<file path="src/rtl/difference_map_engine_pkg.sv">
// Shared types and helpers for the differenceMap_a executor: descriptor layout,
// engine states and the accept-time condition / range evaluation.
package difference_map_engine_pkg;

  localparam int ADDR_W     = 8;
  localparam int DATA_W     = 32;
  localparam int NUM_FLAGS  = 8;
  localparam int SEL_W      = 4;
  localparam int FLAG_IDX_W = $clog2(NUM_FLAGS);

  localparam logic [SEL_W-1:0] COND_ALWAYS = '1;
  localparam logic [ADDR_W:0]  STORE_DEPTH = {1'b1, {ADDR_W{1'b0}}};

  typedef enum logic [1:0] {
    DE_IDLE  = 2'd0,
    DE_RUN   = 2'd1,
    DE_DRAIN = 2'd2,
    DE_DONE  = 2'd3
  } de_state_e;

  // Field order matches differenceMap_a so the decoder can drive it directly.
  typedef struct packed {
    logic [ADDR_W-1:0] origin;
    logic [ADDR_W-1:0] modifier;
    logic [ADDR_W:0]   length;
    logic [SEL_W-1:0]  cond_sel;
  } de_cmd_t;

  // Selects outside the flag range (other than COND_ALWAYS) read as false.
  function automatic logic cond_true(input logic [SEL_W-1:0] sel,
                                     input logic [NUM_FLAGS-1:0] flag_vec);
    if (sel == COND_ALWAYS) return 1'b1;
    if (sel < SEL_W'(NUM_FLAGS)) return flag_vec[sel[FLAG_IDX_W-1:0]];
    return 1'b0;
  endfunction

  function automatic logic range_error(input logic [ADDR_W-1:0] origin,
                                       input logic [ADDR_W-1:0] modifier,
                                       input logic [ADDR_W:0]   length);
    return (({1'b0, origin} + length) > STORE_DEPTH) ||
           (({1'b0, modifier} + length) > STORE_DEPTH);
  endfunction

endpackage

</file>
<file path="src/rtl/de_addr_gen.sv">
// Element walker: latches the descriptor on load, then steps both addresses one
// element per cycle in the chosen direction and flags the final element.
module de_addr_gen
  import difference_map_engine_pkg::*;
(
  input  logic              clk,
  input  logic              rst_n,
  input  logic              load,
  input  logic              step,
  input  de_cmd_t           cmd,
  output logic [ADDR_W-1:0] a_addr,
  output logic [ADDR_W-1:0] b_addr,
  output logic              last
);

  logic [ADDR_W-1:0] a_q, b_q;
  logic [ADDR_W:0]   remain_q;
  logic              desc_q;
  logic              desc_d;
  logic [ADDR_W-1:0] a_start, b_start;

  // Walking away from the write side keeps every later read ahead of the writes.
  assign desc_d  = cmd.modifier < cmd.origin;
  assign a_start = desc_d ? cmd.origin + cmd.length[ADDR_W-1:0] - ADDR_W'(1) : cmd.origin;
  assign b_start = desc_d ? cmd.modifier + cmd.length[ADDR_W-1:0] - ADDR_W'(1) : cmd.modifier;

  always_ff @(posedge clk or negedge rst_n) begin
    if (!rst_n) begin
      a_q      <= '0;
      b_q      <= '0;
      remain_q <= '0;
      desc_q   <= 1'b0;
    end else if (load) begin
      a_q      <= a_start;
      b_q      <= b_start;
      remain_q <= cmd.length;
      desc_q   <= desc_d;
    end else if (step) begin
      a_q      <= desc_q ? a_q - ADDR_W'(1) : a_q + ADDR_W'(1);
      b_q      <= desc_q ? b_q - ADDR_W'(1) : b_q + ADDR_W'(1);
      remain_q <= remain_q - (ADDR_W+1)'(1);
    end
  end

  assign a_addr = a_q;
  assign b_addr = b_q;
  assign last   = (remain_q == (ADDR_W+1)'(1));

endmodule

</file>
<file path="src/rtl/difference_map_engine.sv">
// Executes one differenceMap_a descriptor against a 2R1W word store, one element
// per cycle: mem[origin+i] -= mem[modifier+i], with snapshot read semantics.
module difference_map_engine
  import difference_map_engine_pkg::*;
(
  input  logic                 clk,
  input  logic                 rst_n,
  input  logic                 cmd_valid,
  output logic                 cmd_ready,
  input  logic [ADDR_W-1:0]    cmd_origin,
  input  logic [ADDR_W-1:0]    cmd_modifier,
  input  logic [ADDR_W:0]      cmd_length,
  input  logic [SEL_W-1:0]     cmd_cond_sel,
  input  logic [NUM_FLAGS-1:0] flags,
  output logic                 rd_a_en,
  output logic [ADDR_W-1:0]    rd_a_addr,
  input  logic [DATA_W-1:0]    rd_a_data,
  output logic                 rd_b_en,
  output logic [ADDR_W-1:0]    rd_b_addr,
  input  logic [DATA_W-1:0]    rd_b_data,
  output logic                 wr_en,
  output logic [ADDR_W-1:0]    wr_addr,
  output logic [DATA_W-1:0]    wr_data,
  output logic                 busy,
  output logic                 done,
  output logic                 done_skipped,
  output logic                 done_error,
  output logic [1:0]           dbg_state
);

  // Handshake: a descriptor transfers on a rising edge where cmd_valid && cmd_ready;
  // cmd_ready is high only in IDLE, and cmd_* / flags are ignored at all other times.

  de_state_e         state_q, state_d;
  de_cmd_t           cmd;
  logic              accept, step, last;
  logic              cond_ok, range_err, short_path;
  logic [ADDR_W-1:0] a_addr, b_addr;
  logic              skip_q, err_q, wr_pend_q;
  logic [ADDR_W-1:0] wr_addr_q;

  assign cmd        = {cmd_origin, cmd_modifier, cmd_length, cmd_cond_sel};
  assign cond_ok    = cond_true(cmd_cond_sel, flags);
  assign range_err  = range_error(cmd_origin, cmd_modifier, cmd_length);
  assign short_path = range_err || !cond_ok || (cmd_length == '0);

  de_addr_gen u_addr_gen (
    .clk    (clk),
    .rst_n  (rst_n),
    .load   (accept),
    .step   (step),
    .cmd    (cmd),
    .a_addr (a_addr),
    .b_addr (b_addr),
    .last   (last)
  );

  always_ff @(posedge clk or negedge rst_n) begin
    if (!rst_n) begin
      state_q   <= DE_IDLE;
      skip_q    <= 1'b0;
      err_q     <= 1'b0;
      wr_pend_q <= 1'b0;
      wr_addr_q <= '0;
    end else begin
      state_q   <= state_d;
      wr_pend_q <= rd_a_en;
      wr_addr_q <= rd_a_addr;
      if (accept) begin
        err_q  <= range_err;
        skip_q <= !range_err && !cond_ok;
      end
    end
  end

  always_comb begin
    state_d   = state_q;
    cmd_ready = 1'b0;
    accept    = 1'b0;
    step      = 1'b0;
    case (state_q)
      DE_IDLE: begin
        cmd_ready = 1'b1;
        if (cmd_valid) begin
          accept  = 1'b1;
          state_d = short_path ? DE_DONE : DE_RUN;
        end
      end
      DE_RUN: begin
        step = 1'b1;
        if (last) state_d = DE_DRAIN;
      end
      DE_DRAIN: state_d = DE_DONE;
      DE_DONE:  state_d = DE_IDLE;
      default:  state_d = DE_IDLE;
    endcase
  end

  assign rd_a_en   = (state_q == DE_RUN);
  assign rd_b_en   = rd_a_en;
  assign rd_a_addr = rd_a_en ? a_addr : '0;
  assign rd_b_addr = rd_b_en ? b_addr : '0;

  // Store data lands one cycle after the read, so the write trails by one element.
  assign wr_en   = wr_pend_q;
  assign wr_addr = wr_addr_q;
  assign wr_data = wr_pend_q ? rd_a_data - rd_b_data : '0;

  assign busy         = (state_q != DE_IDLE);
  assign done         = (state_q == DE_DONE);
  assign done_skipped = done && skip_q;
  assign done_error   = done && err_q;
  assign dbg_state    = state_q;

endmodule

</file>
<file path="config.mk">
export PLATFORM = ihp-sg13g2
export DESIGN_NAME = difference_map_engine
export DESIGN_NICKNAME = d
export VERILOG_FILES = /design/src/rtl/difference_map_engine_pkg.sv /design/src/rtl/de_addr_gen.sv /design/src/rtl/difference_map_engine.sv
export SDC_FILE = /design/constraint.sdc
export NUM_CORES = 1
export LEC_CHECK = 0
export ABC_AREA = 0
export BUFFER_PORTS_ARGS = -buffer_cell sg13g2_buf_2
export CORE_MARGIN = 25
export CORE_UTILIZATION = 40
export CTS_BUF_LIST = sg13g2_buf_16
export DETAILED_ROUTE_END_ITERATION = 10
export SYNTH_ARGS = -nofsm -noshare
export SYNTH_HDL_FRONTEND = slang
export SYNTH_HIERARCHICAL = 1
export SYNTH_SLANG_ARGS = --single-unit
</file>
<file path="constraint.sdc">
create_clock -name clk -period 2.3 [get_ports clk]
set_clock_uncertainty 0.15 [all_clocks]
set_input_delay 0 -clock clk [delete_from_list [all_inputs] [get_ports clk]]
set_output_delay 0 -clock clk [all_outputs]
set_load 0.1 [all_outputs]
</file>
== After elaboration in Yosys (flattened, before gate mapping) ==
Cells that the tools add are included.

* Bits in registers: 39
* Bits in latches: 0
* RAM bits: 0
* Bits in read-only memories: 0
* Input bits: 104
* Output and inout bits: 66
* Logic and storage cells: 76
* Memories kept: 0

* $add $sub $neg: 12
* Multiply operators: 0
* Divide/modulo/power cells: 0
* $lt $le $gt $ge: 5
* Equality and inequality tests: 7
* Shift-type cells: 0
* Mux-type cells: 30
* Bitwise gates (word level): 0
* Reductions and logical operators: 13

{| class="wikitable"
|+ Operator list
! operator !! count
|-
| 8-bit 2-to-1 mux || 10
|-
| 32-bit 2-to-1 mux || 1
|-
| 32-bit subtractor || 1
|-
| 8-bit by 1-bit subtractor with 8-bit output (second input constant) || 4
|-
| 8-bit by 9-bit adder with 9-bit output || 2
|-
| 9-bit greater-than comparator (second input constant) || 2
|-
| 9-bit 2-to-1 mux || 2
|-
| 8-bit by 1-bit adder with 8-bit output (second input constant) || 2
|-
| 8-bit adder || 2
|-
| 1-bit 2-to-1 mux || 12
|-
| 9-bit by 1-bit == test with 1-bit output (second input constant) || 1
|-
| 9-bit logical NOT || 1
|-
| 9-bit by 1-bit subtractor with 9-bit output (second input constant) || 1
|-
| 8-bit less-than comparator || 1
|-
| 2-bit case mux with 4 select lines || 1
|-
| 2-bit 2-to-1 mux || 3
|-
| 2-bit == test (second input constant) || 2
|-
| 4-bit == test (second input constant) || 1
|-
| 3-bit by 4-bit less-than comparator with 1-bit output (second input constant) || 1
|-
| 4-bit less-than comparator (second input constant) || 1
|-
| 2-bit nonzero test || 2
|-
| 1-bit binary-select mux with 3-bit select || 1
|-
| 1-bit logical AND || 3
|-
| 1-bit logical OR || 3
|-
| 6 further kinds || 7
|}

== Depth between registers and ports, before layout ==
Gate-level depths: netlist of the first run.

* Depth after elaboration: 11
* Depth in mapped cells: 14
* Mapped depth without buffers: 11

== By module ==
The synthesis of the first run kept the hierarchy.

{| class="wikitable"
|+ By module, submodules not included
! module !! instances !! cells each !! area each (um^2) !! sequential area each (um^2)
|-
| difference_map_engine || 1 || 520 || 5,622.4 || 636.9
|-
| de_addr_gen || 1 || 412 || 5,265.3 || 1,273.7
|}

== Least setup slack after synthesis of the first run ==
No wires, ideal clock.

* Path kind: register to register
* From: reg state_q[0] (netlist: dbg_state[0])
* To: reg u_addr_gen.remain_q[8]
* Library setup time: 0.126 ns
* Data arrival time: 2.428 ns
* Data required time: 2.024 ns
* Path slack: -0.404 ns
* Cell stages (with the launch flop): 14
* Path buffers: 3
* Period minus slack after synthesis: 2.704 ns
* Path through: dfrbpq_1 inv_1 nor2_1 buf_1 buf_1 buf_2 nor2b_1 nand2b_1 nor3_1 nor2b_1 nand2b_1 nor3_1 xnor2_1 o21ai_1

* Word-level cells in the longest chain between the ends: 3
* Elaborated cells between the ends (all ways): 6
* Classes of those cells: 1 x eq/ne; 3 x mux; 2 x reduce/logical

{| class="wikitable"
|+ RTL lines
! item !! RTL line !! RTL
|-
| from (decl) || difference_map_engine.sv:34 || <nowiki>de_state_e state_q, state_d;</nowiki>
|-
| from (signal assigned) || difference_map_engine.sv:66 || <nowiki>state_q <= state_d;</nowiki>
|-
| 2-bit by 1-bit == test with 1-bit output || -- ||
|-
| via rd_a_en || difference_map_engine.sv:15 || <nowiki>output logic rd_a_en,</nowiki>
|-
| 1-bit 2-to-1 mux || difference_map_engine.sv:81 || <nowiki>case (state_q)</nowiki>
|-
| 2-bit nonzero test (no source line) || -- ||
|-
| to (signal assigned) || de_addr_gen.sv:36 || <nowiki>remain_q <= cmd.length;</nowiki>
|-
| to (signal assigned) || de_addr_gen.sv:41 || <nowiki>remain_q <= remain_q - (ADDR_W+1)'(1);</nowiki>
|-
| to (decl) || de_addr_gen.sv:17 || <nowiki>logic [ADDR_W:0] remain_q;</nowiki>
|}

The timed path passes the listed nets, and every way through them passes these cells.
A chain may end at the register's enable or synchronous reset.

== Worst setup path in the final report of the first run ==
* From: in cmd_length[1]
* To: reg u_addr_gen.b_q[7] (netlist: u_addr_gen/b_addr[7])

* Word-level cells in the longest chain between the ends: 4

{| class="wikitable"
|+ RTL lines
! item !! RTL line !! RTL
|-
| from (decl) || difference_map_engine.sv:12 || <nowiki>input logic [ADDR_W:0] cmd_length,</nowiki>
|-
| 8-bit adder || de_addr_gen.sv:25 || <nowiki>assign b_start = desc_d ? cmd.modifier + cmd.length[ADDR_W-1:0] - ADDR_W'(1) : cmd.modifier;</nowiki>
|-
| 8-bit by 1-bit subtractor with 8-bit output || de_addr_gen.sv:25 ||
|-
| 8-bit 2-to-1 mux || de_addr_gen.sv:25 ||
|-
| 8-bit 2-to-1 mux || de_addr_gen.sv:33 || <nowiki>end else if (load) begin</nowiki>
|-
| to (signal assigned) || de_addr_gen.sv:35 || <nowiki>b_q <= b_start;</nowiki>
|-
| to (signal assigned) || de_addr_gen.sv:40 || <nowiki>b_q <= desc_q ? b_q - ADDR_W'(1) : b_q + ADDR_W'(1);</nowiki>
|-
| to (decl) || de_addr_gen.sv:16 || <nowiki>logic [ADDR_W-1:0] a_q, b_q;</nowiki>
|}

No other way between the ends.

==> results of run 1 <==
==> worst min path at each step <==
stage                          from                endpoint  slack, ns  cells after the start
global route        cmd_cond_sel[3]                  skip_q       0.04                      4
floorplan                     rst_n                   err_q      -0.05                      0
CTS                 cmd_modifier[2]    u_addr_gen/b_addr[2]       0.01                      4
global placement      cmd_length[7]  u_addr_gen/remain_q[7]       0.05                      3
finish              cmd_modifier[2]    u_addr_gen/b_addr[2]       0.02                      4
detailed placement    cmd_length[7]  u_addr_gen/remain_q[7]       0.05                      3
==> worst reg2reg max path, stage by stage, from the launching register on <==
cell	delay, ns
dfrbpq_2	0.20
inv_1	0.05
nor2_1	0.12
nor2b_1	0.17
nand2b_1	0.12
nor3_1	0.19
nor2b_1	0.18
nand2b_1	0.12
nor3_1	0.13
xnor2_1	0.12
o21ai_1	0.07
==> layer usage <==
layer / track usage [%] / up-vias / share of wire (%)
Metal1: - / 3572 / -
Metal2: 17.90 / 2929 / 53
Metal3: 12.11 / 98 / 46
Metal4: 0 / 2 / 1.6
Metal5: 0 / - / 0.030
==> state kept, by name, summed over array words and instances, names as in the netlist <==
signal / count
u_addr_gen/remain_q: 9
u_addr_gen/a_addr: 8
u_addr_gen/b_addr: 8
wr_addr: 8
dbg_state: 2
err_q: 1
skip_q: 1
u_addr_gen/desc_q: 1
wr_en: 1
==> Yosys cell counts, types with 13 or more instances <==
library cell	n
nor4_1	15
a22oi_1	13
buf_8	15
buf_1	34
xor2_1	40
a21o_1	15
nand2_1	84
xnor2_1	72
inv_1	55
nand2b_1	37
a221oi_1	25
a21oi_1	59
or2_1	18
nor2_1	95
o21ai_1	98
and2_1	33
dfrbpq_1	39
nor2b_1	30
nand3_1	36
nor3_1	33
==> power groups by stage <==
stage | registers [mW] | logic (mW) | clock network, mW
after floorplan | 1.79 | 2.64 | 0
after global placement | 1.58 | 3.61 | 0
after detailed placement | 1.58 | 3.62 | 0
after CTS | 1.58 | 3.64 | 0.828
after global routing | 1.61 | 3.85 | 0.857
final | 1.57 | 3.62 | 0.814
==> final cells by class <==
class                           instances  area share (%)
Clock buffer                            9           3.187
Multi-Input combinational cell        772           61.83
Sequential cell                        39           14.94
Inverter                               58           2.507
Clock inverter                          7          0.2974
Timing Repair Buffer                  241           17.24
==> metrics by stage <==
step / instances / cell area [um^2] / setup WS [ns] / util [%] / total power [mW]
after floorplan: 932 / 10900 / 0.08036 / - / 4.426
after global placement: 1101 / 12190 / 0.2826 / 45.70 / 5.187
after detailed placement: 1101 / 12190 / 0.2555 / 45.70 / 5.198
after CTS: 1125 / 12770 / 0.1022 / 47.86 / 6.046
after global routing: 1126 / 12810 / 0.01474 / 48.01 / 6.319
final: 1126 / 12810 / 0.1415 / 48.01 / 6.011
==> logic make-up after synthesis <==
group	count (synthesis)
multiplexers	13
flip-flops	39
AND/OR/NAND/NOR	433
buffers and inverters	121
XOR/XNOR	112
AO/OA/AOI/OAI	214
==> repair_timing <==
action | CTS | global route
resized for setup | 0 | 5
hold buffers | 8 | 0
endpoints found under the setup margin | 0 | 1
endpoints found under the hold margin | 13 | 0
setup buffers | 0 | 1
==> impl_metrics.py, run 1 <==
metrics = {
    "run_status": {
        "status": "complete, no violations",
    },
    "finish": {
        "nNetsFinal": 1225,
        "fillerInstances": 1697,
        "seq_area_mm2": 0.001914,
        "syn2layout_area_growth_pct": 17.65,
        "final_cell_mix": "166 x buf_2, 98 x o21ai_1, 95 x nor2_1",
        "drive_gt1_share_pct": 18.03,
        "antenna_cells": 0,
        "final_common_cell": "buf_2",
        "multiInputGateArea_mm2": 0.007920,
    },
    "global_routing": {
        "grt_pass1_wl_um": 40290,
        "grtUsageTotal_pct": 7.358,
        "grt_pass1_vias": 6526,
        "grt_max_degree": 9,
        "overflow": 0,
        "antenna_found_initial": 0,
    },
    "pwr": {
        "power_density_mw_per_mm2": 469.2,
        "pwr-share-seq_pct": 26.2,
        "switching_share_pct": 50.75,
        "power_switching_mw": 3.050,
        "clkPwrFrac_pct": 13.5,
        "power.share.combinational_pct": 60.3,
        "peakVddDrop_mv": 10.89,
        "internal_power_mw": 2.959,
        "p_leak_nw": 925.0,
    },
    "route": {
        "vias_per_cell": 5.862,
        "postRouteWirelength_um": 26500,
        "route.detailed.drc": 0,
        "ant_nets": 0,
        "dr.first_iter.drc_count": 352,
        "routed-wl-metal4_um": 420,
        "wl_metal3_um": 12140,
        "routedWlPerCell_um": 23.53,
        "via_count": 6601,
        "first_pass_iters": 5,
        "drt-metal2-wl_um": 13930,
    },
    "clock_network": {
        "clk_latency_ns": 0.16,
        "cts-htree-levels": 3,
        "cts_tree": "built",
        "cts_buffers": 9,
        "cts.sinks": 39,
        "cts_root_buf": "buf_16",
        "cts_buffer_depth": 2,
        "clk_pin_slew_worst_paths_ns": 0.02,
    },
    "setup_path": {
        "critPathLaunch": "cmd_length[1]",
        "cp.depth": 12,
        "endpoint": "u_addr_gen/b_addr[7]",
        "worstRegToRegCells": 10,
        "cpMaxStageDelayCell": "dlygate4sd3_1",
        "r2r_end": "u_addr_gen/remain_q[8]",
        "path_buf_inv": 4,
        "worstPathArrival_ns": 2.03,
        "r2r_slack_ns": 0.57,
        "crit_chain": "dlygate4sd3_1, buf_4, buf_4, o21ai_1, a21o_1, a22oi_1, nor3_2, a221oi_1, xnor2_1, a21oi_1, dlygate4sd3_1, nor3_1",
        "worst-path-max-fanout": 8,
        "critPathLaunchType": "primary input",
        "setup.worst_path.end_class": "flop",
        "crit_type": "in2reg",
        "rr_startpoint": "dbg_state[0]",
        "crit_family": "buffers and inverters",
        "slowest_delay_ns": 0.39,
        "worstPathRequired_ns": 2.17,
    },
    "timing": {
        "finalSetupViolCount": 0,
        "hold_viol_final": 0,
        "rsz0062_at_grt": "false",
        "relSlewSlack_pct": 85.83,
        "drv_slew": 0,
        "min_period_ns": 2.159,
        "drv_fanout": 0,
        "max_freq_ghz": 0.4633,
        "tns_ns": 0,
        "finalCritPeriodShare_pct": 93.85,
        "fin_hold_ws_ns": 0.02003,
        "worst_slew_pin_slew_ns": 0.3553,
    },
    "synth": {
        "synth_top_area_share_pct": 17.55,
        "syn_nets": 1036,
        "synthSimpleGateAreaFrac_pct": 35.30,
        "yosys.area.top_type": "dfrbpq_1",
        "synth_xor_area_share_pct": 14.93,
        "synth-compound-area-share_pct": 19.99,
        "ys_types": 39,
        "netlist_instances": 932,
        "yosys-top-cells-area": "dfrbpq_1 18%, xnor2_1 9.6%, o21ai_1 8.2%, nor2_1 6.3%, nand2_1 5.6%",
        "synth_comb_area_leader": "simple AND/OR/NAND/NOR gates",
        "seq_area_frac_synth_pct": 17.55,
        "synthMuxAreaShare_pct": 2.350,
        "netlist_area_mm2": 0.01089,
        "syn_avg_cell_area_um2": 11.68,
        "synth_seq_cells": 39,
        "ys.flop_type": "dfrbpq_1",
        "synth_warnings": 4,
    },
    "floorplan": {
        "die_x_um": 215.0,
        "pin_count": 170,
        "start_util_pct": 40.81,
        "nWellTaps": 0,
        "die_y_um": 215.0,
        "dieArea_mm2": 0.04622,
        "coreArea_mm2": 0.02668,
        "rows": 43,
    },
    "worst_hold_path": {
        "worst_hold_path_type": "in2reg",
    },
    "place": {
        "gp_congestion": 0.5975,
        "portBuffers": 169,
        "dp_hpwl_um": 22520,
    },
    "job": {
        "cap_violations": 0,
    },
}
No activity file was read; power rests on OpenSTA's default activity.
==> run 2: changes to the inputs <==
ABC_AREA = 1   (was 0)
==> run 2 against run 1 <==
Against the previous run: critical path depth grew 25; sequential power is essentially flat; sequential cell count is the same; global-route usage grew 0.31 points; clock-buffer cell count is the same; die area shrank 10%; fmax shrank 5.7%; core utilization grew 5.7 points; routed wire length shrank 6.5%; largest cell class unchanged; largest power group unchanged.
==> impl_metrics.py, run 2 <==
metrics = {
    "run_status": {
        "status": "complete, no violations",
    },
    "setup_path": {
        "slowest_delay_ns": 0.13,
        "worstPathArrival_ns": 2.14,
        "critPathMostFrequentCell": "nand2_2",
        "crit_type": "in2out",
        "worstPathRequired_ns": 2.15,
        "cpMaxStageDelayCell": "o21ai_1",
        "crit_family": "simple AND/OR/NAND/NOR gates",
        "critPathLaunchType": "primary input",
        "setup.worst_path.end_class": "primary output",
        "worst-path-max-fanout": 3,
        "path_buf_inv": 3,
    },
    "worst_hold_path": {
        "worst_hold_path_type": "in2reg",
    },
    "place": {
        "dp_hpwl_um": 20540,
        "portBuffers": 169,
        "dpl.cell_count": 1071,
        "post-place-ws_ns": -0.0006919,
        "gp_congestion": 0.5945,
    },
    "floorplan": {
        "start_util_pct": 40.86,
        "coreArea_mm2": 0.02308,
        "die_x_um": 203.6,
        "nWellTaps": 0,
        "die_y_um": 203.6,
        "pin_count": 170,
        "dieArea_mm2": 0.04143,
        "rows": 40,
    },
    "global_routing": {
        "antenna_found_initial": 0,
        "grt_pass1_vias": 5983,
        "overflow": 0,
        "grtUsageTotal_pct": 7.666,
        "grt_pass1_wl_um": 37190,
        "grt_max_degree": 9,
    },
    "synth": {
        "synth_seq_cells": 39,
        "yosys-top-cells-area": "dfrbpq_1 20%, a21oi_1 9.0%, xnor2_1 8.8%, nand2_2 8.4%, nor2_1 7.8%",
        "seq_area_frac_synth_pct": 20.26,
        "netlist_instances": 873,
        "ys_types": 35,
        "synth_warnings": 4,
        "netlist_area_mm2": 0.009431,
        "syn_nets": 977,
        "yosysMostFrequentCell": "inv_1",
        "syn_avg_cell_area_um2": 10.80,
        "yosys.area.top_type": "dfrbpq_1",
        "synth_common_cells": "120 x inv_1, 102 x nor2_1, 99 x nand2_1",
        "ys.flop_type": "dfrbpq_1",
        "synth_top_area_share_pct": 20.26,
    },
    "finish": {
        "fin_cells": 1144,
        "syn2layout_area_growth_pct": 31.51,
        "final_common_cell": "buf_2",
        "finish.utilization_pct": 53.74,
        "antenna_cells": 0,
        "final_cell_mix": "159 x buf_2, 119 x inv_1, 99 x nor2_1",
        "regMostFlops": "u_addr_gen/remain_q",
        "drive_gt1_share_pct": 25.26,
        "nNetsFinal": 1249,
        "fillerInstances": 1440,
        "largest_register_ffs": 9,
    },
    "route": {
        "wl_metal3_um": 11860,
        "postRouteWirelength_um": 24770,
        "dr.first_iter.drc_count": 342,
        "via_count": 5961,
        "ant_nets": 0,
        "first_pass_iters": 4,
        "routed-wl-metal4_um": 396,
        "vias_per_cell": 5.211,
        "route.detailed.drc": 0,
        "drt-metal2-wl_um": 12520,
        "routedWlPerCell_um": 21.65,
    },
    "pwr": {
        "power_density_mw_per_mm2": 502.3,
        "p_leak_nw": 733.6,
        "switching_share_pct": 49.97,
        "internal_power_mw": 3.117,
        "power.share.combinational_pct": 62.2,
        "clkPwrFrac_pct": 12.9,
        "power_switching_mw": 3.113,
        "peakVddDrop_mv": 10.37,
        "pwr-share-seq_pct": 24.9,
    },
    "timing": {
        "fin_hold_ws_ns": 0.01126,
        "finalSetupViolCount": 0,
        "min_period_ns": 2.288,
        "worst_slew_pin_slew_ns": 0.3385,
        "finalCritPeriodShare_pct": 99.47,
        "rsz0062_at_grt": "true",
        "layout_setup_ws_ns": 0.01218,
        "drv_slew": 0,
        "drv_fanout": 0,
        "max_freq_ghz": 0.4371,
        "hold_viol_final": 0,
        "relSlewSlack_pct": 86.50,
    },
    "clock_network": {
        "cts.sinks": 39,
        "cts_buffer_depth": 2,
        "cts-htree-levels": 3,
        "cts_root_buf": "buf_16",
        "cts_tree": "built",
        "clk_latency_ns": 0.16,
        "clk_pin_slew_worst_paths_ns": 0.02,
        "cts_buffers": 9,
    },
    "job": {
        "cap_violations": 0,
    },
}
## run 2: path summary, 6_finish.rpt
| kind | to | slack (ns) | start | depth (start not counted) |
|---|---|---|---|---|
| hold reg to reg | wr_addr[0] | 0.14 | u_addr_gen/a_addr[0] | 1 |
| setup / recovery | wr_data[30] | 0.01 | rd_b_data[0] | 37 |
| setup reg to reg | u_addr_gen/a_addr[6] | 0.58 | u_addr_gen/desc_q | 13 |
| max in group asynchronous | u_addr_gen/remain_q[5] | 1.24 | rst_n | 4 |
| hold / removal | u_addr_gen/b_addr[0] | 0.01 | cmd_modifier[0] | 4 |
| min in group asynchronous | wr_addr[5] | 0.31 | rst_n | 2 |
## run 2: per-layer routing
layer / vias to the layer above / share of wire [%] / global-route usage (%)
Metal1: 3350 / - / -
Metal2: 2540 / 51 / 17.42
Metal3: 71 / 48 / 13.41
Metal4: 0 / 1.6 / 0.2433
Metal5: - / 0 / 0
## run 2: repair_timing
action                                  4_1_cts  5_1_grt
endpoints found under the setup margin        1       13
hold buffers                                 10        0
pin swaps                                     1       12
setup buffers                                23       33
gates resized for setup                       0       29
hold endpoints to repair                     12        0
## run 2: cells by family (layout without fill, tap and decap cells)
family	count (synthesis)	count (layout)	synth area share, %
XOR/XNOR	83	83	12.77
AND/OR/NAND/NOR	419	419	38.50
flip-flops	39	39	20.26
buffers and inverters	141	412	9.523
AO/OA/AOI/OAI	191	191	18.94
## run 2: worst reg2reg max path: stages, from the launching register on
cell and delay [ns]:
dfrbpq_1 0.25, buf_1 0.20, xnor2_1 0.15, nor2_2 0.07, a21oi_1 0.11, nor2b_2 0.06, nand2_1 0.04, nand2_1 0.07
and2_1 0.10, nand2_1 0.04, nand2_1 0.07, xnor2_1 0.12, a21oi_1 0.08, a21oi_1 0.08
## run 2: stage by stage
step	TNS, ns	instance area, um^2	power [mW]
3_5_place_dp	-0.0006919	11250	5.339
5_1_grt	-0.8882	12400	6.605
4_1_cts	0	11990	6.199
3_3_place_gp	0	11250	5.316
2_1_floorplan	-1.021	9460	4.499
6_report	0	12400	6.231
## run 2: power by group through the flow
stage          Combinational [mW]  Clock [mW]  Sequential [mW]
3_5_place_dp                 3.78           0             1.56
4_1_cts                      3.83       0.817             1.56
3_3_place_gp                 3.76           0             1.56
6_report                     3.88       0.802             1.55
2_1_floorplan                2.71           0             1.79
5_1_grt                      4.17       0.844             1.59
## run 2: area by class of cell
class / count / area, um^2 / area share (%)
sequential: 39 / 1911 / 15.40
timing repair buffer: 277 / 2678 / 21.59
multi-input combinational: 693 / 6690 / 53.94
clock buffer: 9 / 408.2 / 3.291
clock inverter: 1 / 5.443 / 0.04389
inverter: 125 / 711.2 / 5.734
==> run 3: changes to the inputs <==
PLACE_DENSITY = 0.71   (was unset)
==> run 3 against run 2 <==
Against the previous run: the flow now finishes with violations (setup timing); first-iteration DRC count decreased by 19%; fmax decreased by 3.9%; final cell count increased by 0.44%; design area increased by 0.83%; sequential power about the same; global-route usage increased by 0.13 points; clock-buffer cell count unchanged; clock power decreased by 1%; combinational power about the same; die area unchanged; critical path type unchanged; highest routed layer unchanged.
==> impl_metrics.py, run 3 (synthesized netlist as in run 2, its figures left out) <==
metrics = {
    "clock_network": {
        "clk_pin_slew_worst_paths_ns": 0.02,
        "cts.sinks": 39,
        "cts_buffer_depth": 2,
        "cts_root_buf": "buf_16",
        "cts_buffers": 9,
        "cts_tree": "built",
        "clk_latency_ns": 0.16,
        "cts-htree-levels": 3,
    },
    "setup_path": {
        "critPathMostFrequentCell": "nand2_2",
        "worst-path-max-fanout": 3,
        "slowest_delay_ns": 0.11,
        "worstPathArrival_ns": 2.23,
        "cpMaxStageDelayCell": "o21ai_1",
        "crit_type": "in2out",
        "worstPathRequired_ns": 2.15,
        "critPathLaunchType": "primary input",
        "setup.worst_path.end_class": "primary output",
    },
    "pwr": {
        "peakVddDrop_mv": 35.05,
        "clkPwrFrac_pct": 12.7,
        "power.share.combinational_pct": 62.3,
        "switching_share_pct": 49.81,
        "internal_power_mw": 3.136,
        "p_leak_nw": 734.4,
        "finalPower_mw": 6.250,
        "power_switching_mw": 3.114,
        "power_density_mw_per_mm2": 499.8,
        "pwr-share-seq_pct": 25.0,
    },
    "run_status": {
        "violations": "setup timing",
        "status": "finished, violations left",
    },
    "route": {
        "dr.first_iter.drc_count": 276,
        "route.detailed.drc": 0,
        "via_count": 6149,
        "first_pass_iters": 4,
        "wl_metal3_um": 12120,
        "ant_nets": 0,
        "routedWlPerCell_um": 21.72,
        "drt-metal2-wl_um": 12270,
        "vias_per_cell": 5.352,
        "postRouteWirelength_um": 24950,
        "routed-wl-metal4_um": 553,
    },
    "global_routing": {
        "grtUsageTotal_pct": 7.797,
        "overflow": 0,
        "grt_use_metal3_pct": 13.77,
        "grt_pass1_vias": 5938,
        "grt.busiest_layer": "Metal2",
        "grt_pass1_wl_um": 38110,
        "grt_max_degree": 9,
        "grt_util_metal2_pct": 17.78,
        "grt_use_metal4_pct": 0.01058,
        "antenna_found_initial": 0,
    },
    "floorplan": {
        "pin_count": 170,
        "rows": 40,
        "nWellTaps": 0,
        "die_y_um": 203.6,
        "start_util_pct": 40.86,
        "die_x_um": 203.6,
        "dieArea_mm2": 0.04143,
        "coreArea_mm2": 0.02308,
    },
    "timing": {
        "finalSetupViolCount": 4,
        "relSlewSlack_pct": 90.42,
        "max_freq_ghz": 0.4202,
        "min_period_ns": 2.380,
        "finalCritPeriodShare_pct": 103.5,
        "layout_setup_ws_ns": -0.07992,
        "hold_viol_final": 0,
        "worst_slew_pin_slew_ns": 0.2401,
        "drv_slew": 0,
        "tns_ns": -0.1362,
        "rsz0062_at_grt": "true",
        "drv_fanout": 0,
    },
    "finish": {
        "regMostFlops": "u_addr_gen/remain_q",
        "stdcell_area_mm2": 0.01251,
        "final_common_cell": "buf_2",
        "antenna_cells": 0,
        "largest_register_ffs": 9,
        "final_cell_mix": "159 x buf_2, 120 x inv_1, 99 x nor2_1",
        "nNetsFinal": 1254,
        "syn2layout_area_growth_pct": 32.61,
        "fillerInstances": 1407,
        "drive_gt1_share_pct": 25.15,
    },
    "place": {
        "gp_congestion": 0.6151,
        "portBuffers": 169,
        "dp_hpwl_um": 20600,
        "dpl_cell_area_mm2": 0.01125,
    },
    "job": {
        "cap_violations": 0,
    },
    "worst_hold_path": {
        "worst_hold_path_type": "in2reg",
    },
}
## run 3: final timing paths
kind	start	end	slack, ns	depth (start not counted)
worst max-delay path	rd_b_data[1]	wr_data[30]	-0.08	38
worst min-delay path	cmd_modifier[3]	u_addr_gen/b_addr[3]	0.01	3
worst max register to register	u_addr_gen/desc_q	u_addr_gen/b_addr[7]	0.51	14
worst min register to register	u_addr_gen/a_addr[0]	wr_addr[0]	0.14	1
max in group asynchronous	rst_n	u_addr_gen/remain_q[8]	1.17	4
min in group asynchronous	rst_n	u_addr_gen/a_addr[5]	0.27	2
## run 3: final cells by class
cell class | count | area (um^2) | share of cell area [%]
Clock buffer | 9 | 408.2 | 3.264
Clock inverter | 1 | 5.443 | 0.04352
Inverter | 125 | 709.4 | 5.672
Multi-Input combinational cell | 693 | 6681 | 53.42
Sequential cell | 39 | 1911 | 15.28
Timing Repair Buffer | 282 | 2792 | 22.33
## run 3: per-layer routing
| metal | share of wire [%] | vias up |
|---|---|---|
| Metal4 | 2.2 | 0 |
| Metal2 | 49 | 2666 |
| Metal3 | 49 | 124 |
| Metal1 | - | 3359 |
| Metal5 | 0 | - |
## run 3: worst max-delay path, delay by kind of cell
family | cells | cell delay, ns
buffers and inverters | 4 | 0.31
and+or+nand+nor | 33 | 1.80
AOI/OAI and AO/OA | 1 | 0.11
## run 3: timing repair
action                                  4_1_cts  5_1_grt
cloned                                        0        0
endpoints found under the hold margin        16        0
gates resized for setup                       0       37
setup buffers                                30       32
hold buffers                                 14        0
pin swaps                                     1       13
endpoints found under the setup margin        4       13
## run 3: power by group through the flow
stage                     registers, mW  logic, mW  clock network [mW]
after floorplan                    1.79       2.71                   0
after global placement             1.57       3.75                   0
after detailed placement           1.57       3.78                   0
after CTS                          1.57       3.83               0.812
after global routing               1.59       4.20               0.837
final                              1.56       3.89               0.794
## run 3: metrics by stage
stage	instances	util, %	setup slack, ns	hold WS, ns
global placement	1069	48.76	0.03956	0.08534
CTS	1123	52.48	0.0001528	0.002998
floorplan	873	-	-0.2109	-0.05299
detailed placement	1069	48.76	-0.03920	0.07600
global route	1149	54.19	-0.2728	0.02378
finish	1149	54.19	-0.07992	0.01353
